The PDK used here is ASAP7 with modified .lib files: the timing, capacitance and power values were changed, while the .lef, .gds and wire RC files are unchanged. All results below are for the modified .lib, and differ from what the original PDK gives.

File: src/rtl/uart_rx_os16.sv
// 16x-oversampling UART receiver on the system clock: two-flop synchronizer,
// 3-sample majority vote per bit, optional parity, framing error and break handling.
module uart_rx_os16 #(
   parameter int CLK_FREQ   = 50000000,
   parameter int BAUD       = 115200,
   parameter bit PARITY_EN  = 1'b0,
   parameter bit PARITY_ODD = 1'b0
) (
   input  logic       sys_clk,
   input  logic       sys_reset,
   input  logic       uart_rx,
   output logic [7:0] o_receive_data,
   output logic       o_receive_data_en,
   output logic       o_parity_err,
   output logic       o_frame_err,
   output logic       o_busy
);

   localparam int DIV = CLK_FREQ / (BAUD * 16);
   localparam int TW  = (DIV > 1) ? $clog2(DIV) : 1;
   localparam logic [TW-1:0] TICK_LAST = TW'(DIV - 1);

   typedef enum logic [2:0] {
      ST_IDLE   = 3'd0,
      ST_START  = 3'd1,
      ST_DATA   = 3'd2,
      ST_PARITY = 3'd3,
      ST_STOP   = 3'd4,
      ST_BREAK  = 3'd5
   } state_t;

   function automatic logic maj3(input logic a, input logic b, input logic c);
      return (a & b) | (a & c) | (b & c);
   endfunction

   function automatic logic parity8(input logic [7:0] d);
      return ^d;
   endfunction

   state_t          state_r;
   state_t          state_nx_s;
   logic            rx_meta_r;
   logic            rx_sync_r;
   logic            rx_prev_r;
   logic [1:0]      sync_vld_r;
   logic            armed_r;
   logic [TW-1:0]   tick_cnt_r;
   logic [3:0]      sub_r;
   logic [2:0]      bit_idx_r;
   logic            s7_r;
   logic            s8_r;
   logic [7:0]      shift_r;
   logic            par_bit_r;

   logic            tick_s;
   logic            vote_s;
   logic            vote_tick_s;
   logic            bit_end_s;
   logic            fall_s;
   logic            accept_s;
   logic            ferr_s;

   assign tick_s      = (tick_cnt_r == TICK_LAST);
   assign vote_s      = maj3(s7_r, s8_r, rx_sync_r);
   assign vote_tick_s = tick_s && (sub_r == 4'd9);
   assign bit_end_s   = tick_s && (sub_r == 4'd15);
   // A line found low after reset is only a start once it has been seen high first.
   assign fall_s      = armed_r && rx_prev_r && !rx_sync_r;

   // Synchronizer, edge history and post-reset arming of start detection.
   always_ff @(posedge sys_clk or posedge sys_reset) begin
      if (sys_reset) begin
         rx_meta_r  <= 1'b1;
         rx_sync_r  <= 1'b1;
         rx_prev_r  <= 1'b1;
         sync_vld_r <= 2'b00;
         armed_r    <= 1'b0;
      end else begin
         rx_meta_r  <= uart_rx;
         rx_sync_r  <= rx_meta_r;
         rx_prev_r  <= rx_sync_r;
         sync_vld_r <= {sync_vld_r[0], 1'b1};
         armed_r    <= armed_r | (sync_vld_r[1] & rx_sync_r);
      end
   end

   // FSM state register.
   always_ff @(posedge sys_clk or posedge sys_reset) begin
      if (sys_reset) begin
         state_r <= ST_IDLE;
      end else begin
         state_r <= state_nx_s;
      end
   end

   // Next-state decode and frame completion strobes.
   always_comb begin
      state_nx_s = state_r;
      accept_s   = 1'b0;
      ferr_s     = 1'b0;
      case (state_r)
         ST_IDLE: begin
            if (fall_s) begin
               state_nx_s = ST_START;
            end else begin
               state_nx_s = ST_IDLE;
            end
         end
         ST_START: begin
            if (vote_tick_s && vote_s) begin
               state_nx_s = ST_IDLE;
            end else if (bit_end_s) begin
               state_nx_s = ST_DATA;
            end else begin
               state_nx_s = ST_START;
            end
         end
         ST_DATA: begin
            if (bit_end_s && (bit_idx_r == 3'd7)) begin
               state_nx_s = PARITY_EN ? ST_PARITY : ST_STOP;
            end else begin
               state_nx_s = ST_DATA;
            end
         end
         ST_PARITY: begin
            if (bit_end_s) begin
               state_nx_s = ST_STOP;
            end else begin
               state_nx_s = ST_PARITY;
            end
         end
         ST_STOP: begin
            // Decided mid stop bit so a sender's next start edge is not missed.
            if (vote_tick_s) begin
               if (vote_s) begin
                  accept_s   = 1'b1;
                  state_nx_s = ST_IDLE;
               end else begin
                  ferr_s     = 1'b1;
                  state_nx_s = ST_BREAK;
               end
            end else begin
               state_nx_s = ST_STOP;
            end
         end
         ST_BREAK: begin
            if (rx_sync_r) begin
               state_nx_s = ST_IDLE;
            end else begin
               state_nx_s = ST_BREAK;
            end
         end
         default: begin
            state_nx_s = ST_IDLE;
         end
      endcase
   end

   // Oversample divider, sub-bit phase and data bit index; all held at zero in IDLE.
   always_ff @(posedge sys_clk or posedge sys_reset) begin
      if (sys_reset) begin
         tick_cnt_r <= '0;
         sub_r      <= 4'd0;
         bit_idx_r  <= 3'd0;
      end else if (state_r == ST_IDLE) begin
         tick_cnt_r <= '0;
         sub_r      <= 4'd0;
         bit_idx_r  <= 3'd0;
      end else begin
         if (tick_s) begin
            tick_cnt_r <= '0;
            sub_r      <= sub_r + 4'd1;
         end else begin
            tick_cnt_r <= tick_cnt_r + 1'b1;
         end
         if ((state_r == ST_DATA) && bit_end_s) begin
            bit_idx_r <= bit_idx_r + 3'd1;
         end
      end
   end

   // Mid-bit samples, data shift register and received parity bit.
   always_ff @(posedge sys_clk or posedge sys_reset) begin
      if (sys_reset) begin
         s7_r      <= 1'b0;
         s8_r      <= 1'b0;
         shift_r   <= 8'h00;
         par_bit_r <= 1'b0;
      end else begin
         if (tick_s && (sub_r == 4'd7)) begin
            s7_r <= rx_sync_r;
         end
         if (tick_s && (sub_r == 4'd8)) begin
            s8_r <= rx_sync_r;
         end
         if (vote_tick_s && (state_r == ST_DATA)) begin
            shift_r <= {vote_s, shift_r[7:1]};
         end
         if (vote_tick_s && (state_r == ST_PARITY)) begin
            par_bit_r <= vote_s;
         end
      end
   end

   // Registered outputs: one-cycle strobes, held data and busy flag.
   always_ff @(posedge sys_clk or posedge sys_reset) begin
      if (sys_reset) begin
         o_receive_data    <= 8'h00;
         o_receive_data_en <= 1'b0;
         o_parity_err      <= 1'b0;
         o_frame_err       <= 1'b0;
         o_busy            <= 1'b0;
      end else begin
         o_receive_data_en <= accept_s;
         o_frame_err       <= ferr_s;
         o_busy            <= (state_nx_s != ST_IDLE);
         if (accept_s) begin
            o_receive_data <= shift_r;
            o_parity_err   <= PARITY_EN & (par_bit_r ^ parity8(shift_r) ^ PARITY_ODD);
         end else begin
            o_parity_err   <= 1'b0;
         end
      end
   end

endmodule
File: config.mk
export PLATFORM = asap7
export DESIGN_NAME = uart_rx_os16
export DESIGN_NICKNAME = d
export VERILOG_FILES = /design/src/rtl/uart_rx_os16.sv
export SDC_FILE = /design/constraint.sdc
export NUM_CORES = 1
export LEC_CHECK = 0
export BC_NLDM_LIB_FILES = /design/modified/asap7sc7p5t_AO_RVT_FF_nldm_211120.lib /design/modified/asap7sc7p5t_INVBUF_RVT_FF_nldm_220122.lib /design/modified/asap7sc7p5t_OA_RVT_FF_nldm_211120.lib /design/modified/asap7sc7p5t_SIMPLE_RVT_FF_nldm_211120.lib /design/modified/asap7sc7p5t_SEQ_RVT_FF_nldm_220123.lib
export BUFFER_PORTS_ARGS = -buffer_cell BUFx2_ASAP7_75t_R
export CAP_MARGIN = 40
export CORE_ASPECT_RATIO = 0.8
export CORE_MARGIN = 0.5
export CORE_UTILIZATION = 50
export CORNER = BC
export CTS_CLUSTER_DIAMETER = 20
export DETAILED_ROUTE_END_ITERATION = 12
export GPL_ROUTABILITY_DRIVEN = 1
export PLACE_DENSITY = 0.71
export SLEW_MARGIN = 20
export SYNTH_ARGS = -nofsm -noshare
export SYNTH_HDL_FRONTEND = slang
export SYNTH_SLANG_ARGS = --single-unit
export TNS_END_PERCENT = 50
File: constraint.sdc
# times in ps, capacitances in fF
create_clock -name sys_clk -period 350 [get_ports sys_clk]
set_input_delay 52.5 -clock sys_clk [delete_from_list [all_inputs] [get_ports sys_clk]]
set_output_delay 52.5 -clock sys_clk [all_outputs]
set_load 5 [all_outputs]
File: asap7_excerpts/config.mk
# Some lines of asap7/config.mk
# A value set with ?= is a default, which the design's own settings replace.
export DONT_USE_CELLS          = *x1p*_ASAP7* *xp*_ASAP7*
export DONT_USE_CELLS          += SDF* ICG*
export IO_PLACER_H             ?= M4
export IO_PLACER_V             ?= M5
export MIN_ROUTING_LAYER       ?= M2
export MIN_CLK_ROUTING_LAYER   ?= M4
export MAX_ROUTING_LAYER       ?= M7
File: asap7_excerpts/tech.lef
# Some lines of asap7/lef/asap7_tech_1x_201209.lef
LAYER M2
  TYPE ROUTING ;
  DIRECTION HORIZONTAL ;
  WIDTH 0.018 ;
  PITCH 0.045 0.036 ;
END M2
LAYER M3
  TYPE ROUTING ;
  DIRECTION VERTICAL ;
  PITCH 0.036 ;
  WIDTH 0.018 ;
END M3
LAYER M4
  TYPE ROUTING ;
  DIRECTION HORIZONTAL ;
  PITCH 0.048 ;
  WIDTH 0.024 ;
END M4
LAYER M5
  TYPE ROUTING ;
  DIRECTION VERTICAL ;
  PITCH 0.048 ;
  WIDTH 0.024 ;
END M5
LAYER M6
  TYPE ROUTING ;
  DIRECTION HORIZONTAL ;
  PITCH 0.064 ;
  WIDTH 0.032 ;
END M6
LAYER M7
  TYPE ROUTING ;
  DIRECTION VERTICAL ;
  PITCH 0.064 ;
  WIDTH 0.032 ;
  TYPE ROUTING ;
  DIRECTION VERTICAL ;
END M7
# Some lines of asap7/lef/asap7sc7p5t_28_R_1x_220121a.lef
SITE asap7sc7p5t
  CLASS CORE ;
  SIZE 0.054 BY 0.270 ;
END asap7sc7p5t
File: asap7_excerpts/setRC.tcl
# Some lines of asap7/setRC.tcl
# kohm/um and fF/um, for estimates until the routed wires are extracted.
set_layer_rc -layer M2 -resistance 4.62311E-02 -capacitance 1.84542E-01
set_layer_rc -layer M3 -resistance 3.63251E-02 -capacitance 1.53955E-01
set_layer_rc -layer M4 -resistance 2.03083E-02 -capacitance 1.89434E-01
set_layer_rc -layer M5 -resistance 1.93005E-02 -capacitance 1.71593E-01
set_layer_rc -layer M6 -resistance 1.18619E-02 -capacitance 1.76146E-01
set_layer_rc -layer M7 -resistance 1.25311E-02 -capacitance 1.47030E-01
set_wire_rc -signal -resistance 3.23151E-02 -capacitance 1.73323E-01
set_wire_rc -clock -resistance 5.13971E-02 -capacitance 1.44549E-01
File: asap7_excerpts/modified/cells.lib
/* modified .lib (not the original values) */
/* Excerpt of the modified library that the flow read. Cells: for some kinds of gate, the type with
   the most total area after synthesis of the first run. Some cells of the worst setup path after
   synthesis of the first run are included. Some of that path's arcs have their delay table, with
   only the index points near the path's slews and loads. Where several tables fit an arc's edges,
   the slowest sets its delay; tables that set no delay on this path are left out. Further tables
   are examples, with their first few index points only. All files have the units and conditions of
   the first. Everything else is left out. */
/* /design/modified/asap7sc7p5t_AO_RVT_FF_nldm_211120.lib (modified) */
library (asap7sc7p5t_AO_RVT_FF_nldm_211120) {
  delay_model : table_lookup;
  capacitive_load_unit (1,ff);
  leakage_power_unit : "1pW";
  time_unit : "1ps";
  voltage_unit : "1V";
  nom_voltage : 0.77;
  lu_table_template (delay_template_7x7_x1) {
    variable_1 : input_net_transition;
    variable_2 : total_output_net_capacitance;
  }
  cell (AO221x1_ASAP7_75t_R) {
    area : 0.1458;
    pin (Y) {
      direction : output;
      function : "(A1 * A2) + (B1 * B2) + (C)";
      timing () {
        related_pin : "A1";
        timing_sense : positive_unate;
        timing_type : combinational;
        when : "(A2 * B1 * !B2 * !C)";
        cell_fall (delay_template_7x7_x1) {
          index_1 ("10, 20, 40");
          index_2 ("0.72, 1.44");
          values ( \
            "24.6344, 27.5629", \
            "26.5657, 29.4846", \
            "29.5403, 32.5808" \
          );
        }
      }
    }
    pin (A1) {
      direction : input;
      capacitance : 0.456226;
    }
    pin (A2) {
      direction : input;
      capacitance : 0.426484;
    }
    pin (B1) {
      direction : input;
      capacitance : 0.496278;
    }
    pin (B2) {
      direction : input;
      capacitance : 0.4677;
    }
    pin (C) {
      direction : input;
      capacitance : 0.464938;
    }
  }
  cell (AOI21x1_ASAP7_75t_R) {
    area : 0.11664;
    leakage_power () {
      value : 170.472;
    }
    pin (Y) {
      direction : output;
      function : "(!A1 * !B) + (!A2 * !B)";
    }
    pin (A1) {
      direction : input;
      capacitance : 1.07862;
    }
    pin (A2) {
      direction : input;
      capacitance : 0.9481;
    }
    pin (B) {
      direction : input;
      capacitance : 1.08021;
    }
  }
}
/* /design/modified/asap7sc7p5t_INVBUF_RVT_FF_nldm_220122.lib (modified) */
library (asap7sc7p5t_INVBUF_RVT_FF_nldm_211120) {
  lu_table_template (delay_template_7x7_x1) {
    variable_1 : input_net_transition;
    variable_2 : total_output_net_capacitance;
  }
  power_lut_template (power_template_7x7_x1) {
    variable_1 : input_transition_time;
    variable_2 : total_output_net_capacitance;
  }
  cell (BUFx2_ASAP7_75t_R) {
    area : 0.0729;
    leakage_power () {
      value : 147.864;
    }
    pin (Y) {
      direction : output;
      function : "A";
    }
    pin (A) {
      direction : input;
      capacitance : 0.473174;
    }
  }
  cell (BUFx3_ASAP7_75t_R) {
    area : 0.08748;
    pin (Y) {
      direction : output;
      function : "A";
      timing () {
        related_pin : "A";
        timing_sense : positive_unate;
        timing_type : combinational;
        cell_fall (delay_template_7x7_x1) {
          index_1 ("5, 10, 20");
          index_2 ("1.44, 2.88, 5.76");
          values ( \
            "10.7143, 12.1314, 14.5218", \
            "12.1345, 13.5527, 15.9372", \
            "14.8487, 16.2635, 18.6525" \
          );
        }
      }
    }
    pin (A) {
      direction : input;
      capacitance : 0.568681;
    }
  }
  cell (INVx1_ASAP7_75t_R) {
    area : 0.04374;
    leakage_power () {
      value : 58.7092;
    }
    pin (Y) {
      direction : output;
      function : "!A";
      timing () {
        related_pin : "A";
        timing_sense : negative_unate;
        timing_type : combinational;
        cell_rise (delay_template_7x7_x1) {
          index_1 ("5, 10, 20");
          index_2 ("0.72, 1.44, 2.88");
          values ( \
            "3.86104, 5.32916, 8.20395", \
            "4.9598, 6.57931, 9.44115", \
            "6.51475, 8.66595, 12.0557" \
          );
        }
      }
      internal_power () {
        related_pin : "A";
        rise_power (power_template_7x7_x1) {
          index_1 ("5, 10");
          index_2 ("0.72, 1.44");
          values ( \
            "0.103035, 0.106117", \
            "0.0992053, 0.10106" \
          );
        }
      }
    }
    pin (A) {
      direction : input;
      capacitance : 0.615344;
    }
  }
}
/* /design/modified/asap7sc7p5t_OA_RVT_FF_nldm_211120.lib (modified) */
library (asap7sc7p5t_OA_RVT_FF_nldm_211120) {
  lu_table_template (delay_template_7x7_x1) {
    variable_1 : input_net_transition;
    variable_2 : total_output_net_capacitance;
  }
  cell (OA21x2_ASAP7_75t_R) {
    area : 0.10206;
    leakage_power () {
      value : 197.716;
    }
    pin (Y) {
      direction : output;
      function : "(A1 * B) + (A2 * B)";
      timing () {
        related_pin : "A1";
        timing_sense : positive_unate;
        timing_type : combinational;
        cell_rise (delay_template_7x7_x1) {
          index_1 ("5, 10, 20");
          index_2 ("1.44, 2.88");
          values ( \
            "12.6241, 14.6666", \
            "13.8037, 15.8467", \
            "16.0653, 18.0873" \
          );
        }
      }
    }
    pin (A1) {
      direction : input;
      capacitance : 0.60599;
    }
    pin (A2) {
      direction : input;
      capacitance : 0.63552;
    }
    pin (B) {
      direction : input;
      capacitance : 0.623595;
    }
  }
}
/* /design/modified/asap7sc7p5t_SIMPLE_RVT_FF_nldm_211120.lib (modified) */
library (asap7sc7p5t_SIMPLE_RVT_FF_nldm_250407) {
  lu_table_template (delay_template_7x7) {
    variable_1 : input_net_transition;
    variable_2 : total_output_net_capacitance;
  }
  power_lut_template (power_template_7x7) {
    variable_1 : input_transition_time;
    variable_2 : total_output_net_capacitance;
  }
  cell (AND2x2_ASAP7_75t_R) {
    area : 0.08748;
    cell_leakage_power : 118.806;
    leakage_power () {
      value : 118.806;
    }
    pin (Y) {
      direction : output;
      function : "(A * B)";
      timing () {
        related_pin : "A";
        timing_sense : positive_unate;
        timing_type : combinational;
        cell_rise (delay_template_7x7) {
          index_1 ("5, 10, 20");
          index_2 ("1.44, 2.88");
          values ( \
            "12.021, 14.0794", \
            "12.8234, 14.8798", \
            "14.2554, 16.3227" \
          );
        }
      }
      internal_power () {
        related_pin : "B";
        rise_power (power_template_7x7) {
          index_1 ("5, 10");
          index_2 ("1.44, 2.88, 5.76");
          values ( \
            "0.56015, 0.578855, 0.596859", \
            "0.55168, 0.56803, 0.587856" \
          );
        }
      }
    }
    pin (A) {
      direction : input;
      capacitance : 0.497664;
    }
    pin (B) {
      direction : input;
      capacitance : 0.50777;
    }
  }
  cell (MAJx2_ASAP7_75t_R) {
    area : 0.13122;
    cell_leakage_power : 248.88;
    leakage_power () {
      value : 248.88;
    }
    pin (Y) {
      direction : output;
      function : "(A * B) + (A * C) + (B * C)";
      timing () {
        related_pin : "A";
        timing_sense : positive_unate;
        timing_type : combinational;
        cell_rise (delay_template_7x7) {
          index_1 ("5, 10, 20");
          index_2 ("1.44, 2.88");
          values ( \
            "14.4014, 16.6295", \
            "15.653, 17.8777", \
            "18.129, 20.347" \
          );
        }
      }
    }
    pin (A) {
      direction : input;
      capacitance : 0.52147;
    }
    pin (B) {
      direction : input;
      capacitance : 0.988053;
    }
    pin (C) {
      direction : input;
      capacitance : 0.850877;
    }
  }
  cell (NAND2x1_ASAP7_75t_R) {
    area : 0.08748;
    cell_leakage_power : 73.753;
    leakage_power () {
      value : 73.753;
    }
    pin (Y) {
      direction : output;
      function : "(!A) + (!B)";
      timing () {
        related_pin : "A";
        timing_sense : negative_unate;
        timing_type : combinational;
        cell_rise (delay_template_7x7) {
          index_1 ("5, 10");
          index_2 ("0.72, 1.44");
          values ( \
            "7.75494, 9.7572", \
            "9.39398, 11.4082" \
          );
        }
      }
    }
    pin (A) {
      direction : input;
      capacitance : 1.0574;
    }
    pin (B) {
      direction : input;
      capacitance : 1.05894;
    }
  }
  cell (NOR2x1_ASAP7_75t_R) {
    area : 0.08748;
    cell_leakage_power : 73.3966;
    leakage_power () {
      value : 73.3966;
    }
    pin (Y) {
      direction : output;
      function : "(!A * !B)";
      timing () {
        related_pin : "A";
        timing_sense : negative_unate;
        timing_type : combinational;
        cell_rise (delay_template_7x7) {
          index_1 ("5, 10, 20");
          index_2 ("0.72, 1.44");
          values ( \
            "8.3746, 10.7062", \
            "9.87886, 12.2849", \
            "11.8168, 14.6855" \
          );
        }
      }
    }
    pin (A) {
      direction : input;
      capacitance : 0.99139;
    }
    pin (B) {
      direction : input;
      capacitance : 1.00481;
    }
  }
  cell (OR3x2_ASAP7_75t_R) {
    area : 0.10206;
    pin (Y) {
      direction : output;
      function : "(A) + (B) + (C)";
      timing () {
        related_pin : "B";
        timing_sense : positive_unate;
        timing_type : combinational;
        cell_fall (delay_template_7x7) {
          index_1 ("5, 10, 20");
          index_2 ("1.44, 2.88, 5.76");
          values ( \
            "24.8584, 27.8998, 32.8049", \
            "25.9636, 29.0006, 33.9113", \
            "28.2982, 31.327, 36.2405" \
          );
        }
      }
    }
    pin (A) {
      direction : input;
      capacitance : 0.562931;
    }
    pin (B) {
      direction : input;
      capacitance : 0.527295;
    }
    pin (C) {
      direction : input;
      capacitance : 0.553331;
    }
  }
  cell (OR5x1_ASAP7_75t_R) {
    area : 0.11664;
    cell_leakage_power : 66.552;
    leakage_power () {
      value : 66.552;
    }
    pin (Y) {
      direction : output;
      function : "(A) + (B) + (C) + (D) + (E)";
    }
    pin (A) {
      direction : input;
      capacitance : 0.487912;
    }
    pin (B) {
      direction : input;
      capacitance : 0.449331;
    }
    pin (C) {
      direction : input;
      capacitance : 0.447608;
    }
    pin (D) {
      direction : input;
      capacitance : 0.447957;
    }
    pin (E) {
      direction : input;
      capacitance : 0.483018;
    }
  }
  cell (TIEHIx1_ASAP7_75t_R) {
    area : 0.04374;
    cell_leakage_power : 0.934034;
    leakage_power () {
      value : 0.934034;
    }
    pin (H) {
      direction : output;
      function : "1";
    }
  }
  cell (XOR2x2_ASAP7_75t_R) {
    area : 0.16038;
    cell_leakage_power : 326.48;
    leakage_power () {
      value : 326.48;
    }
    pin (Y) {
      direction : output;
      function : "(A * !B) + (!A * B)";
      timing () {
        related_pin : "A";
        timing_sense : non_unate;
        timing_type : combinational;
        cell_rise (delay_template_7x7) {
          index_1 ("5, 10, 20");
          index_2 ("1.44, 2.88, 5.76");
          values ( \
            "27.9304, 31.0563, 36.3775", \
            "29.7045, 32.8354, 38.1556", \
            "32.7901, 35.9236, 41.2471" \
          );
        }
      }
    }
    pin (A) {
      direction : input;
      capacitance : 0.995826;
    }
    pin (B) {
      direction : input;
      capacitance : 1.08174;
    }
  }
}
/* /design/modified/asap7sc7p5t_SEQ_RVT_FF_nldm_220123.lib (modified) */
library (asap7sc7p5t_SEQ_RVT_FF_nldm_220123) {
  lu_table_template (delay_template_7x7) {
    variable_1 : input_net_transition;
    variable_2 : total_output_net_capacitance;
  }
  power_lut_template (passive_power_template_7x1) {
    variable_1 : input_transition_time;
  }
  cell (DFFASRHQNx1_ASAP7_75t_R) {
    area : 0.37908;
    leakage_power () {
      value : 289.82;
    }
    pin (QN) {
      direction : output;
      function : "IQN";
      timing () {
        related_pin : "CLK";
        timing_sense : non_unate;
        timing_type : rising_edge;
        cell_fall (delay_template_7x7) {
          index_1 ("5, 10, 20");
          index_2 ("1.44, 2.88, 5.76, 11.52");
          values ( \
            "30.7349, 35.535, 42.8563, 54.6635", \
            "31.9032, 36.7038, 44.0229, 55.8297", \
            "34.0282, 38.8353, 46.1548, 57.9595" \
          );
        }
      }
    }
    pin (CLK) {
      direction : input;
      capacitance : 0.49812;
      internal_power () {
        when : "(!D * !RESETN * !SETN * !QN)";
        rise_power (passive_power_template_7x1) {
          index_1 ("5, 10, 20");
          values ( \
            "0.27429, 0.270321, 0.266477" \
          );
        }
      }
    }
    pin (D) {
      direction : input;
      capacitance : 0.617195;
    }
    pin (RESETN) {
      direction : input;
      capacitance : 0.79488;
    }
    pin (SETN) {
      direction : input;
      capacitance : 1.15282;
    }
    ff (IQN,IQNN) {
      clear : "!SETN";
      clocked_on : "CLK";
      next_state : "!D";
      preset : "!RESETN";
    }
  }
}
The following results are with the modified .lib, not the original.
---- Word level (Yosys, flattened, before mapping) ----
Cells that the tools add are included.
cells by class
  add/sub/neg operators ................... 3
  equality and inequality tests ........... 11
  muxes and demuxes ....................... 21
  bitwise gates (word level) .............. 7
  reductions and logical operators ........ 15
operators by type and width
  operator               number
  $mux W3                7
  $pmux W3 S6            1
  $eq A4 B4 Y1 const B   3
  $logic_and A1 B1 Y1    10
  $mux W5                2
  $eq A3 B3 Y1 const B   3
  $mux W4                2
  $mux W1                7
  $eq A3 B2 Y1 const B   2
  $add A5 B1 Y5 const B  1
  $eq A5 B5 Y1 const B   1
  $add A4 B1 Y4 const B  1
  $and A1 B1 Y1          4
  $eq A4 B3 Y1 const B   1
  $mux W2                2
  $reduce_bool A2 Y1     2
  $add A3 B1 Y3 const B  1
  $eq A3 B1 Y1 const B   1
  $logic_not A3 Y1       1
  $or A1 B1 Y1           3
  $reduce_bool A3 Y1     1
  $logic_not A1 Y1       1
storage, ports and cells
  register bits after elaboration ......... 42
  input bits .............................. 3
  output and inout bits ................... 12

---- Logic depth before layout (Yosys ltp) ----
Gate-level depths: netlist of the first run.
  depth in word-level cells ............... 7
  depth in mapped cells ................... 8
  gate-level depth less buffers ........... 5

---- Worst setup path before layout of the first run ----
OpenSTA, ideal clock, no wires.
  path type ............................... register to register
  start ................................... register tick_cnt_r[1]
  end ..................................... register o_busy
  setup time .............................. 4.3 ps
  data arrival time ....................... 198.3 ps
  required time ........................... 345.7 ps
  setup slack ............................. 147.4 ps
  cell stages (with the launch flop) ...... 8
  buffers on the path ..................... 2
  clock period less this slack ............ 202.6 ps
  path through ............................ DFFASRHQNx1 -> OR2x2 -> OR5x1 -> BUFx3 -> OR3x2 -> AO221x1 -> BUFx3 -> OR3x2
between the ends
  word-level cells in the longest chain between the ends .. 6
  elaborated cells on any way between the ends .. 12
  those cells by class .................... eq/ne (1); mux (6); reduce/logical (5)
RTL lines
  item                                           line      RTL
  from (decl)                                    47        logic [TW-1:0] tick_cnt_r;
  from (signal assigned)                         174       tick_cnt_r <= tick_cnt_r + 1'b1;
  $eq A5 B5 Y1 (*)                               63        assign tick_s = (tick_cnt_r == TICK_LAST);
  $logic_and A1 B1 Y1, on equally long branches  66, 65
  $mux W2, or another cell as far along          112       end else if (bit_end_s) begin
  $mux W2 / $mux W3 (equally long branches)      110, 119
  $pmux W3 S6 (*)                                101       case (state_r)
  via state_nx_s[1]                              41        state_t state_nx_s;
  $reduce_bool A3 Y1 (*)                         216       o_busy <= (state_nx_s != ST_IDLE);
  to (signal assigned)                           216
  to (decl)                                      16        output logic o_busy
Mark *: on every way through the listed nets, which the timed path passes. The rest lies on a longest branch.
A chain may end at the register's enable or synchronous reset.

---- Worst setup path after layout of the first run ----
  start ................................... register tick_cnt_r[1]
  end ..................................... register bit_idx_r[1]
between the ends
  word-level cells in the longest chain between the ends .. 4
RTL lines
  item                          line  RTL
  $eq A5 B5 Y1                  63
  $logic_and A1 B1 Y1           66    assign bit_end_s = tick_s && (sub_r == 4'd15);
  $logic_and A1 B1 Y1           176   if ((state_r == ST_DATA) && bit_end_s) begin
  $reduce_bool A2 Y1 (no line)  n/a
  to (signal assigned)          177   bit_idx_r <= bit_idx_r + 3'd1;
  to (decl)                     49    logic [2:0] bit_idx_r;
No other way between the ends.

---- Cells and area after synthesis of the first run, for the excerpt's cell types ----
cells by type
  cell              number  area of all instances (um^2)
  DFFASRHQNx1       42      15.921
  AND2x2            16      1.400
  INVx1             26      1.137
  NAND2x1           13      1.137
  OA21x2            11      1.123
  AOI21x1           8       0.933
  BUFx2             9       0.656
  XOR2x2            4       0.642
  OR5x1             4       0.467
  NOR2x1            4       0.350
  AO221x1           2       0.292
  OR3x2             2       0.204
  BUFx3             2       0.175
  MAJx2             1       0.131
  TIEHIx1           1       0.044
  other types (16)  44      4.491
  total             189     29.102

---- Worst setup path after synthesis of the first run, arc by arc ----
OpenSTA, ideal clock, no wires.
launch
  path type ............................... register to register
  clock arrival at the launching flip-flop .. 0.0 ps
arc by arc
  cell         timing arc  transitions   input slew (ps)  fanout  load (fF)  arc delay (ps)
  DFFASRHQNx1  CLK -> QN   rise -> fall  0.0              5       4.15       37.6
  OR2x2        B -> Y      fall -> fall  25.0             3       1.58       23.0
  OR5x1        E -> Y      fall -> fall  9.1              1       0.57       32.8
  BUFx3        A -> Y      fall -> fall  10.9             7       4.53       15.2
  OR3x2        C -> Y      fall -> fall  9.5              4       3.26       29.9
  AO221x1      A1 -> Y     fall -> fall  15.5             1       0.57       25.1
  BUFx3        A -> Y      fall -> fall  9.3              2       1.14       11.6
  OR3x2        B -> Y      fall -> fall  4.8              1       0.61       23.1
at the end point
  data arrival time ....................... 198.3 ps
  required time ........................... 345.7 ps
  setup slack ............................. 147.4 ps

The following results are with the modified .lib, not the original.
==> reports/results.md, run 1 <==
| Metric | This run | Unit |
| --- | --- | --- |
| 1st-iter DRT viols | 32 | - |
| Transition time at the pin with the least slew margin | 103 | ps |
| Number of gates resized after cts | 0 | - |
| Site Rows | 25 | - |
| Area share of and/or/nand/nor cells after synthesis | 0.223 | - |
| Wire length of the first global-routing pass | 680 | um |
| GP Congestion | 0.527 | - |
| CP Data Arrival Time | 237 | ps |
| Design area | 33.3 | um2 |
| Ys Warns | 1 | - |
| Utilization of the core after routing | 0.581 | - |
| Data required time of the worst path | 374 | ps |
| Maximum number of pins on one net before global-route repair | 23 | - |
| Reg2reg path depth | 5 | - |
| Via count normalized by instance count | 5.99 | - |
| Maximum capacitance violations | 0 | - |
| Area fraction of the dominant cell type after synthesis | 0.547 | - |
| Cell types occupying the most area after synthesis | DFFASRHQNx1 (55%), AND2x2 (4.8%), AND3x1 (3.9%) | - |
| Clock latency of the later-clocked register in the worst-skew pair | 34 | ps |
| Number of sinks on the clock net | 42 | - |
| Net count, final | 244 | - |
| Xor/xnor share of the synthesized area | 0.0276 | - |
| Synthesized-area fraction occupied by adder cells | 0.00451 | - |
| Area growth from synthesis to layout | 14.3 | % |
| Largest driver fanout on the critical path | 7 | - |
| Count of endpoints failing setup in the final report | 0 | - |
| Worst hold slack | 17.0 | ps |
| Summed negative setup slack over all endpoints | 0 | ps |
| Outcome | complete, no violations | - |
| Share of the cycle needed by the critical path after routing | 0.607 | - |
| Critical Setup Path Class | flip-flop to flip-flop | - |
| Combinational family with the most area after synthesis | simple AND/OR/NAND/NOR gates | - |
| Post-synth top flop | DFFASRHQNx1 | - |
| Final Max Slew Viols | 0 | - |
| Fraction of final layout cells with drive strength greater than 1 | 0.269 | - |
| Cells after synthesis | 189 | - |
| Horizontal die dimension | 9.53 | um |
| Worst flop-to-flop path endpoint | bit_idx_r[1] | - |
| TritonCTS clock tree | built | - |
| Worst Hold Class | primary input to flip-flop | - |
| H-tree level count | 2 | - |
| DR WL M4 | 28 | um |
| VDD IR max | 1.63 | mV |
| Cell Area, Placed | 32.6 | um2 |
| Overall die area | 74.5 | um2 |
| Number of global-route vias before repair | 1536 | - |
| CTS buffer count | 5 | - |
| Most used standard cell by instance count after synthesis | DFFASRHQNx1 | - |
| Minimum setup slack after placement | 141 | ps |
| IO Count | 15 | - |
| Max Clock Freq | 4710 | MHz |
| Hold Crit Endpoint | rx_meta_r | - |
| Post-route ant nets | 0 | - |
| M2 wire length | 173 | um |
| Flip-flop and latch count after synthesis | 42 | - |
| Skew final | 3.88 | ps |
| Pre-antenna DRT Iters | 3 | - |
| Headroom to the max-slew limit | 0.679 | - |
| Detailed-route via count | 1750 | - |
| Detail Placement HPWL | 291 | um |
| Core Region | 57.2 | um2 |
| P per Cell Area | 8400 | mW/mm2 |
| Startpoint of the lowest-slack register-to-register path | tick_cnt_r[1] | - |
| Setup repair bufs after CTS | 0 | - |
| Average footprint of a synthesized cell | 0.154 | um2 |
| Port Buffers | 13 | - |
| HP Start | uart_rx | - |
| List of most frequent post-synthesis cells | DFFASRHQNx1 (42), INVx1 (26), AND2x2 (16), AND3x1 (13), NAND2x1 (13) | - |
| Residual overflow from global routing | 0 | - |
| Register area share after synthesis | 0.547 | - |
| Antenna fix cells | 0 | - |
| Library cell used as clock root buffer | BUFx2 | - |
| Total wire length after detailed routing | 383 | um |
| Unrepaired setup endpoints after global routing | no | - |
| Worst path setup slack after routing | 138 | ps |
| Unique cell type count in the Yosys netlist | 31 | - |
| DRC violations left | 0 | - |
| Netlist area before placement | 29.1 | um2 |
| Leakage power of the design | 23.6 | nW |
| Total routing usage reported by global routing | 0.0739 | - |
| Count of endpoints failing hold in the final timing report | 0 | - |
| Per-cell routed wire length | 1.31 | um |
| Starting utilization of the core area | 0.509 | - |
| Share of flip-flops with an asynchronous set or reset after synthesis | 1.00 | - |
| M3 wirelength from detailed routing | 171 | um |
| Height of the die | 7.82 | um |
| Critical Path End Type | flip-flop | - |
| Worst Setup Start Kind | flip-flop | - |
| Most area-hungry cell type in the Yosys netlist | DFFASRHQNx1 | - |
| Clock tree buffer depth | 2 | - |
| Flop-to-flop setup slack | 138 | ps |
| Worst hold path stage count | 1 | - |
| Hold Buf Count CTS | 0 | - |
| Compound-cell area share of the yosys netlist | 0.127 | - |
| Crit path time final | 212 | ps |
| Clock transition at the registers of the reported paths | 25 | ps |
## critical path, stage by stage (launching register included)
cell,delay [ps]
DFFASRHQNx1,43
OR2x2,25
OR5x1,49
OR5x1,42
XOR2x2,31
AND2x2,11
## worst max path at each step
stage / startpoint / end / slack, ps
after global routing: tick_cnt_r[1] / bit_idx_r[1] / 134
after detailed placement: tick_cnt_r[1] / bit_idx_r[1] / 141
final: tick_cnt_r[1] / bit_idx_r[1] / 138
after global placement: tick_cnt_r[1] / bit_idx_r[1] / 144
after floorplan: tick_cnt_r[1] / o_busy / 147
after CTS: tick_cnt_r[1] / bit_idx_r[1] / 139
## cell usage in the layout (no fill, tap or decap), types with 5 or more instances in the layout
cell	synthesis	final
AND3x1	13	13
INVx1	26	26
DFFASRHQNx1	42	42
AND2x2	16	16
NAND2x1	13	13
TIEHIx1	1	43
BUFx2	9	18
OR2x2	5	5
AOI21x1	8	8
OA21x2	11	11
## where the power goes
part	leakage, nW	switching (mW)	total (mW)	internal, mW
clock	0.797	0.0581	0.0824	0.0243
sequential	6.72	0.0180	0.128	0.110
combinational	16.1	0.0337	0.0686	0.0349
total	23.6	0.110	0.279	0.170
## logic make-up (layout without fill, tap and decap cells)
| kind of cell | count (synthesis) | after routing |
|---|---|---|
| flops | 42 | 42 |
| fa+ha+maj | 1 | 1 |
| xor+xnor | 5 | 5 |
| other cells | 2 | 44 |
| buf+inv | 37 | 48 |
| compound gates | 32 | 32 |
| simple gates | 70 | 70 |
## sequential cells by signal, summed over array words and instances (netlist names)
name / count
shift_r: 8
rx_prev_r: 1
o_frame_err: 1
bit_idx_r: 3
s7_r: 1
rx_sync_r: 1
tick_cnt_r: 5
armed_r: 1
sub_r: 4
o_receive_data_en: 1
sync_vld_r: 2
state_r: 3
rx_meta_r: 1
o_receive_data: 8
o_busy: 1
s8_r: 1
## stage by stage
| stage | std cells | power [mW] |
|---|---|---|
| final | 292 | 0.279 |
| after global placement | 284 | 0.199 |
| after detailed placement | 284 | 0.200 |
| after floorplan | 231 | 0.194 |
| after CTS | 292 | 0.281 |
| after global routing | 292 | 0.291 |
## routing by layer
layer / up-vias / part of all wire / global-route usage
M1: 680 / - / -
M2: 975 / 0.45 / 0.193
M3: 83 / 0.45 / 0.128
M4: 12 / 0.073 / 0.0223
M5: 0 / 0.023 / 0.0239
M6: 0 / 0 / 0
M7: - / 0 / 0
## area by class of cell
class                           count  area [um2]
Sequential cell                    42        15.9
Inverter                           26        1.14
Tap cell                           50        1.46
Clock inverter                      2       0.160
Clock buffer                        6       0.510
Multi-Input combinational cell    108        11.1
Timing Repair Buffer               14        1.04
Fill cell                         325        24.0
Tie cell                           44        1.92
Note: power is estimated with default switching activity, not from simulation.
==> inputs of run 2 (changes only) <==
- ABC_AREA: not set -> 1
- PLACE_DENSITY: 0.71 -> 0.73
- clock period: 350 -> 190 ps (I/O delays scaled with it)
The following results are with the modified .lib, not the original.
==> reports/results.md, run 2 <==
| Metric | This run | Unit | vs previous |
| --- | --- | --- | --- |
| Outcome | complete, no violations | - |  |
| Maximum number of pins on one net before global-route repair | 43 | - | +87% |
| Overall power | 0.535 | mW | +92% |
| Hold Crit Endpoint | rx_meta_r | - |  |
| Most used standard cell by instance count after synthesis | INVx1 | - |  |
| List of most frequent post-synthesis cells | INVx1 (54), DFFASRHQNx1 (42), AND3x1 (30), NAND2x1 (19), AO21x1 (16) | - |  |
| Library cell used as clock root buffer | BUFx2 | - |  |
| Crit path time final | 168 | ps | -44.7 ps |
| HP Start | uart_rx | - |  |
| Data required time of the worst path | 221 | ps | -153 ps |
| Worst flop-to-flop path endpoint | shift_r[2] | - |  |
| Fraction of final layout cells with drive strength greater than 1 | 0.173 | - | -0.0959 |
| Post-route ant nets | 0 | - | unchanged |
| Per-cell routed wire length | 1.26 | um | -3.8% |
| Core Region | 58.0 | um2 | +1.3% |
| Total routing usage reported by global routing | 0.0791 | - | +0.00519 |
| Design area | 34.7 | um2 | +4.4% |
| Leakage power of the design | 25.7 | nW | +8.7% |
| Synthesized-area fraction occupied by adder cells | 0.00437 | - | -0.000136 |
| Reg2reg path depth | 6 | - | +1 |
| Register area share after synthesis | 0.531 | - | -0.0165 |
| Clock transition at the registers of the reported paths | 24 | ps | about the same |
| Share of the cycle needed by the critical path after routing | 0.882 | - | +0.275 |
| Setup repair bufs after CTS | 0 | - | unchanged |
| Startpoint of the lowest-slack register-to-register path | tick_cnt_r[1] | - |  |
| Area growth from synthesis to layout | 15.7 | % |  |
| Combinational family with the most area after synthesis | simple AND/OR/NAND/NOR gates | - |  |
| Clock tree buffer depth | 2 | - | unchanged |
| Final Max Slew Viols | 0 | - | unchanged |
| Ys Warns | 1 | - | unchanged |
| H-tree level count | 2 | - | unchanged |
| Number of global-route vias before repair | 1711 | - | +11% |
| Headroom to the max-slew limit | 0.768 | - | +0.0890 |
| P per Cell Area | 15400 | mW/mm2 | +84% |
| 1st-iter DRT viols | 9 | - | -72% |
| Xor/xnor share of the synthesized area | 0 | - | -0.0276 |
| Worst hold slack | 3.49 | ps | -13.6 ps |
| Critical path launch point | tick_cnt_r[1] | - |  |
| Worst Setup Start Kind | flip-flop | - |  |
| Most common cell after layout, fill and taps aside | INVx1 | - |  |
| Net count, final | 280 | - | +15% |
| Count of endpoints failing setup in the final report | 0 | - | unchanged |
| Cell types occupying the most area after synthesis | DFFASRHQNx1 (53%), AND3x1 (8.7%), INVx1 (7.9%) | - |  |
| Critical Path End Type | flip-flop | - |  |
| Netlist area before placement | 30.0 | um2 | +3.1% |
| Wire length of the first global-routing pass | 737 | um | +8.4% |
| Pre-antenna DRT Iters | 4 | - | +1 |
| Skew final | 3.45 | ps | -0.438 ps |
| DRC violations left | 0 | - | unchanged |
| Horizontal die dimension | 9.66 | um | +1.4% |
| Unrepaired setup endpoints after global routing | no | - |  |
| Summed negative setup slack over all endpoints | 0 | ps | unchanged |
| TritonCTS clock tree | built | - |  |
| Flip-flop and latch count after synthesis | 42 | - | unchanged |
| Antenna fix cells | 0 | - | unchanged |
| CTS buffer count | 5 | - | unchanged |
| Via count normalized by instance count | 5.51 | - | -8.0% |
| Starting utilization of the core area | 0.518 | - | +0.00920 |
| Count of endpoints failing hold in the final timing report | 0 | - | unchanged |
| Critical Setup Path Class | flip-flop to flip-flop | - |  |
| Share of flip-flops with an asynchronous set or reset after synthesis | 1.00 | - | unchanged |
| Height of the die | 7.93 | um | +1.4% |
| Number of gates resized after cts | 0 | - | unchanged |
| Clock latency of the later-clocked register in the worst-skew pair | 34 | ps | about the same |
| Cell Area, Placed | 33.8 | um2 | +3.6% |
| Area fraction of the dominant cell type after synthesis | 0.531 | - | -0.0165 |
| Post-synth top flop | DFFASRHQNx1 | - |  |
| VDD IR max | 3.93 | mV | +140% |
| Site Rows | 25 | - | unchanged |
| Overall die area | 76.6 | um2 | +2.8% |
| Largest driver fanout on the critical path | 15 | - | +8 |
| Maximum capacitance violations | 0 | - | unchanged |
| GP Congestion | 0.507 | - | -3.7% |
| Utilization of the core after routing | 0.599 | - | +0.0178 |
| Transition time at the pin with the least slew margin | 74.4 | ps | -28.5 ps |
| Area share of and/or/nand/nor cells after synthesis | 0.234 | - | +0.0108 |
| Detailed-route via count | 1808 | - | +3.3% |
| Detail Placement HPWL | 309 | um | +5.9% |
| Number of sinks on the clock net | 42 | - | unchanged |
| Average footprint of a synthesized cell | 0.138 | um2 | -11% |
| IO Count | 15 | - | unchanged |
| Unique cell type count in the Yosys netlist | 28 | - | -9.7% |
| Worst hold path stage count | 2 | - | +1 |
| Max Clock Freq | 5970 | MHz | +27% |
| Largest registers | o_receive_data: 8 flops, shift_r: 8 flops, tick_cnt_r: 5 flops | - |  |
| Residual overflow from global routing | 0 | - | unchanged |
| Most area-hungry cell type in the Yosys netlist | DFFASRHQNx1 | - |  |
| Cells after synthesis | 218 | - | +15% |
| Leading cell types in the layout, fill and taps excluded | INVx1 (54), TIEHIx1 (43), DFFASRHQNx1 (42) | - |  |
| Flop-to-flop setup slack | 22 | ps | -115 ps |
| CP Data Arrival Time | 198 | ps | -38 ps |
| Total wire length after detailed routing | 414 | um | +8.1% |
| Compound-cell area share of the yosys netlist | 0.124 | - | -0.00286 |
| Port Buffers | 13 | - | unchanged |
| Worst Hold Class | primary input to flip-flop | - |  |
==> run 2: cell types whose count changed after synthesis, moves of 3 or more <==
| cell | before | now |
|---|---|---|
| OAI21x1 | 3 | 10 |
| OR5x1 | 4 | 0 |
| OA21x2 | 11 | 7 |
| AND2x2 | 16 | 5 |
| XOR2x2 | 4 | 0 |
| OR3x1 | 4 | 1 |
| BUFx2 | 9 | 3 |
| NAND2x1 | 13 | 19 |
| AND3x1 | 13 | 30 |
| AO21x1 | 4 | 16 |
| INVx1 | 26 | 54 |
| AOI21x1 | 8 | 1 |
| OR2x2 | 5 | 1 |
| NOR2x1 | 4 | 11 |
==> run 2: logic make-up (layout without fill, tap and decap cells) <==
kind of cell               count (synthesis)  count (layout)
adders and majority gates                  1               1
AOI/OAI and AO/OA                         37              37
other                                      2              44
buffers and inverters                     61              79
DFF                                       42              42
and+or+nand+nor                           75              75
==> run 2: worst max-delay path, stage by stage (launching register included) <==
cell,delay [ps]
DFFASRHQNx1,41
INVx2,6
AND3x4,18
AND2x4,14
AND3x1,44
NOR2x1,18
AO21x1,21
==> run 2: routing by layer <==
layer / routed length, um / global-route usage / share of wire / vias to the layer above
M1: - / - / - / 741
M2: 172 / 0.190 / 0.42 / 982
M3: 201 / 0.152 / 0.49 / 72
M4: 32 / 0.0227 / 0.077 / 13
M5: 8 / 0.0230 / 0.019 / 0
M6: 0 / 0 / 0 / 0
M7: 0 / 0 / 0 / -
==> run 2: cell type report <==
class	count	area, um2
fillers	316	23.2
flip-flops and latches	42	15.9
multi-input cells	113	10.9
inverters	56	2.49
tie cells	44	1.92
well taps	50	1.46
repair buffers	15	1.17
clock buffers	8	0.889
==> run 2: worst max-delay path by stage <==
stage	to	slack (ps)	cells after the start
2_1_floorplan	o_receive_data[7]	44	7
3_3_place_gp	shift_r[0]	31	5
3_5_place_dp	shift_r[2]	27	6
4_1_cts	shift_r[2]	23	6
5_1_grt	shift_r[2]	17	6
6_report	shift_r[2]	22	6
==> run 2: per-stage QoR <==
stage | instances | worst slack (ps)
CTS | 328 | 23.0
global route | 328 | 17.2
floorplan | 260 | 44.4
finish | 328 | 22.4
detailed placement | 319 | 27.2
global placement | 319 | 31.0
==> run 2: repair_timing <==
| action | in CTS | in global routing |
|---|---|---|
| endpoints found under the setup margin | 0 | 0 |
| hold endpoints to repair | 1 | 0 |
| hold buffers | 1 | 0 |
==> run 2: where the power goes <==
| part | internal (mW) | switching, mW |
|---|---|---|
| logic | 0.0457 | 0.0775 |
| clock network | 0.0806 | 0.103 |
| registers | 0.205 | 0.0228 |
==> inputs of run 3 (changes only) <==
--- a/config.mk
+++ b/config.mk
@@ -10,12 +10,14 @@
 export BUFFER_PORTS_ARGS = -buffer_cell BUFx2_ASAP7_75t_R
 export CAP_MARGIN = 40
+export CELL_PAD_IN_SITES_DETAIL_PLACEMENT = 0
+export CELL_PAD_IN_SITES_GLOBAL_PLACEMENT = 1
 export CORE_ASPECT_RATIO = 0.8
 export CORE_MARGIN = 0.5
-export CORE_UTILIZATION = 50
+export CORE_UTILIZATION = 44
 export CORNER = BC
 export CTS_CLUSTER_DIAMETER = 20
 export DETAILED_ROUTE_END_ITERATION = 12
 export GPL_ROUTABILITY_DRIVEN = 1
-export PLACE_DENSITY = 0.73
+export PLACE_DENSITY = 0.78
 export SLEW_MARGIN = 20
 export SYNTH_ARGS = -nofsm -noshare
--- a/constraint.sdc
+++ b/constraint.sdc
@@ -3,3 +3,3 @@
 set_input_delay 28.5 -clock sys_clk [delete_from_list [all_inputs] [get_ports sys_clk]]
 set_output_delay 28.5 -clock sys_clk [all_outputs]
-set_load 5 [all_outputs]
+set_load 0.5 [all_outputs]
The following results are with the modified .lib, not the original.
==> reports/results.md, run 3 (synthesized netlist as in run 2, its figures left out) <==
| Metric | This run | Unit | vs previous |
| --- | --- | --- | --- |
| Clock tree buffer depth | 2 | - | unchanged |
| TritonCTS clock tree | built | - |  |
| Share of total power in combinational logic | 0.238 | - | +0.008 |
| Clock latency of the later-clocked register in the worst-skew pair | 34 | ps | about the same |
| CP Data Arrival Time | 197 | ps | -2 ps |
| DRC violations left | 0 | - | unchanged |
| Wire length of the first global-routing pass | 767 | um | +4.1% |
| Library cell used as clock root buffer | BUFx2 | - |  |
| IO Count | 15 | - | unchanged |
| Detailed-route via count | 1852 | - | +2.4% |
| P per Cell Area | 14500 | mW/mm2 | -6.1% |
| Design area | 34.7 | um2 | -0.21% |
| Area growth from synthesis to layout | 15.5 | % |  |
| Residual overflow from global routing | 0 | - | unchanged |
| Cell Area, Placed | 33.9 | um2 | +0.43% |
| Portion of total power attributed to sequential cells | 0.455 | - | +0.029 |
| Switching part of the total | 0.410 | - | +0.0296 |
| H-tree level count | 2 | - | unchanged |
| Critical Setup Path Class | flip-flop to flip-flop | - |  |
| Via count normalized by instance count | 5.56 | - | +0.90% |
| Worst flop-to-flop path endpoint | shift_r[2] | - |  |
| Max Clock Freq | 6040 | MHz | +1.2% |
| Number of gates resized after cts | 0 | - | unchanged |
| Worst hold path stage count | 2 | - | unchanged |
| Maximum number of pins on one net before global-route repair | 19 | - | -56% |
| Count of endpoints failing setup in the final report | 0 | - | unchanged |
| Reg2reg path depth | 6 | - | unchanged |
| GP Congestion | 0.526 | - | +3.6% |
| Antenna fix cells | 0 | - | unchanged |
| Total wire length after detailed routing | 439 | um | +6.0% |
| Site Rows | 27 | - | +8.0% |
| Horizontal die dimension | 10.2 | um | +5.9% |
| Overall die area | 85.8 | um2 | +12% |
| Final standard cell count with taps included and fillers excluded | 333 | - | +1.5% |
| Worst Setup Start Kind | flip-flop | - |  |
| Number of global-route vias before repair | 1680 | - | -1.8% |
| Post-route ant nets | 0 | - | unchanged |
| Number of sinks on the clock net | 42 | - | unchanged |
| Clock transition at the registers of the reported paths | 26 | ps | +2 ps |
| Internal Pwr Total | 0.296 | mW | -11% |
| Unrepaired setup endpoints after global routing | no | - |  |
| Starting utilization of the core area | 0.448 | - | -0.0694 |
| Clock power frac | 0.307 | - | -0.036 |
| Worst hold slack | 2.68 | ps | -0.805 ps |
| Total routing usage reported by global routing | 0.0720 | - | -0.00713 |
| Fraction of final layout cells with drive strength greater than 1 | 0.176 | - | +0.00297 |
| Startpoint of the lowest-slack register-to-register path | tick_cnt_r[1] | - |  |
| Final Max Slew Viols | 0 | - | unchanged |
| 1st-iter DRT viols | 38 | - | +29 |
| Crit path time final | 166 | ps | -1.95 ps |
| Maximum capacitance violations | 0 | - | unchanged |
| Skew final | 4.09 | ps | +0.643 ps |
| Leakage power of the design | 25.3 | nW | -1.5% |
| Most common cell after layout, fill and taps aside | INVx1 | - |  |
| Largest registers | o_receive_data: 8 flops, shift_r: 8 flops, tick_cnt_r: 5 flops | - |  |
| Minimum setup slack after placement | 28.6 | ps | +1.38 ps |
| Headroom to the max-slew limit | 0.760 | - | -0.00767 |
| Count of endpoints failing hold in the final timing report | 0 | - | unchanged |
| Setup repair bufs after CTS | 0 | - | unchanged |
| Outcome | complete, no violations | - |  |
| Worst path setup slack after routing | 24.4 | ps | +1.95 ps |
| Worst Hold Class | primary input to flip-flop | - |  |
| VDD IR max | 5.67 | mV | +44% |
| Filler Cell Count | 394 | - | +25% |
| HP Start | uart_rx | - |  |
| Net count, final | 281 | - | +0.36% |
| Core Region | 66.9 | um2 | +15% |
| Critical Path End Type | flip-flop | - |  |
| Overall power | 0.502 | mW | -6.3% |
| Share of the cycle needed by the critical path after routing | 0.872 | - | -0.0103 |
| Pre-antenna DRT Iters | 2 | - | -2 |
| Largest driver fanout on the critical path | 15 | - | unchanged |
| Hold Crit Endpoint | rx_meta_r | - |  |
| Summed negative setup slack over all endpoints | 0 | ps | unchanged |
| Flop-to-flop setup slack | 24 | ps | +2 ps |
| Height of the die | 8.39 | um | +5.8% |
| Port Buffers | 13 | - | unchanged |
| Leading cell types in the layout, fill and taps excluded | INVx1 (54), TIEHIx1 (43), DFFASRHQNx1 (42) | - |  |
| Placed insts | 324 | - | +1.6% |
| Power dissipated by switching net loads | 0.206 | mW | +0.98% |
| Data required time of the worst path | 221 | ps | about the same |
| Per-cell routed wire length | 1.32 | um | +4.4% |
| Utilization of the core after routing | 0.518 | - | -0.0814 |
| Transition time at the pin with the least slew margin | 76.8 | ps | +2.46 ps |
| CTS buffer count | 5 | - | unchanged |
| Detail Placement HPWL | 342 | um | +11% |
==> run 3: cell types whose count changed in the layout (fill, tap and decap cells not counted) <==
cell	before	now
BUFx16f	1	0
INVx4	0	1
INVx3	1	2
BUFx3	0	2
BUFx4	2	0
==> run 3: repair_timing <==
item                                    in CTS  in global routing
hold buffers                                 1                  0
endpoints found under the hold margin        1                  0
endpoints found under the setup margin       0                  0
==> run 3: critical path: stages, from the launching register on <==
cell and delay, ps:
DFFASRHQNx1 41, INVx2 6, AND3x4 18, AND2x4 14
AND3x1 44, NOR2x1 17, AO21x1 21
==> run 3: layer usage <==
metal	GRT usage	vias to the layer above	routed length, um
M1	-	743	-
M2	0.184	1024	190
M3	0.135	74	213
M4	0.0195	11	28
M5	0.0159	0	7
M6	0	0	0
M7	0	-	0
==> run 3: worst max path at each step <==
stage,endpoint,from
floorplan,o_receive_data[7],tick_cnt_r[0]
global placement,shift_r[0],tick_cnt_r[1]
detailed placement,shift_r[1],tick_cnt_r[1]
CTS,shift_r[1],tick_cnt_r[1]
global route,shift_r[1],tick_cnt_r[1]
finish,shift_r[2],tick_cnt_r[1]
==> run 3: power by group through the flow <==
stage / sequential, mW / clock, mW / combinational, mW
floorplan: 0.232 / 0 / 0.107
global placement: 0.234 / 0 / 0.117
detailed placement: 0.234 / 0 / 0.119
CTS: 0.228 / 0.158 / 0.120
global route: 0.230 / 0.166 / 0.128
finish: 0.228 / 0.154 / 0.119
==> run 3: layout make-up <==
cell class	instances	area, um2	share of cell area
sequential	42	15.9	0.459
clock buffer	6	0.510	0.0147
tie	44	1.92	0.0555
clock inverter	2	0.160	0.00463
inverter	56	2.49	0.0719
multi-input combinational	113	10.9	0.314
timing repair buffer	16	1.20	0.0345
tap	54	1.57	0.0454
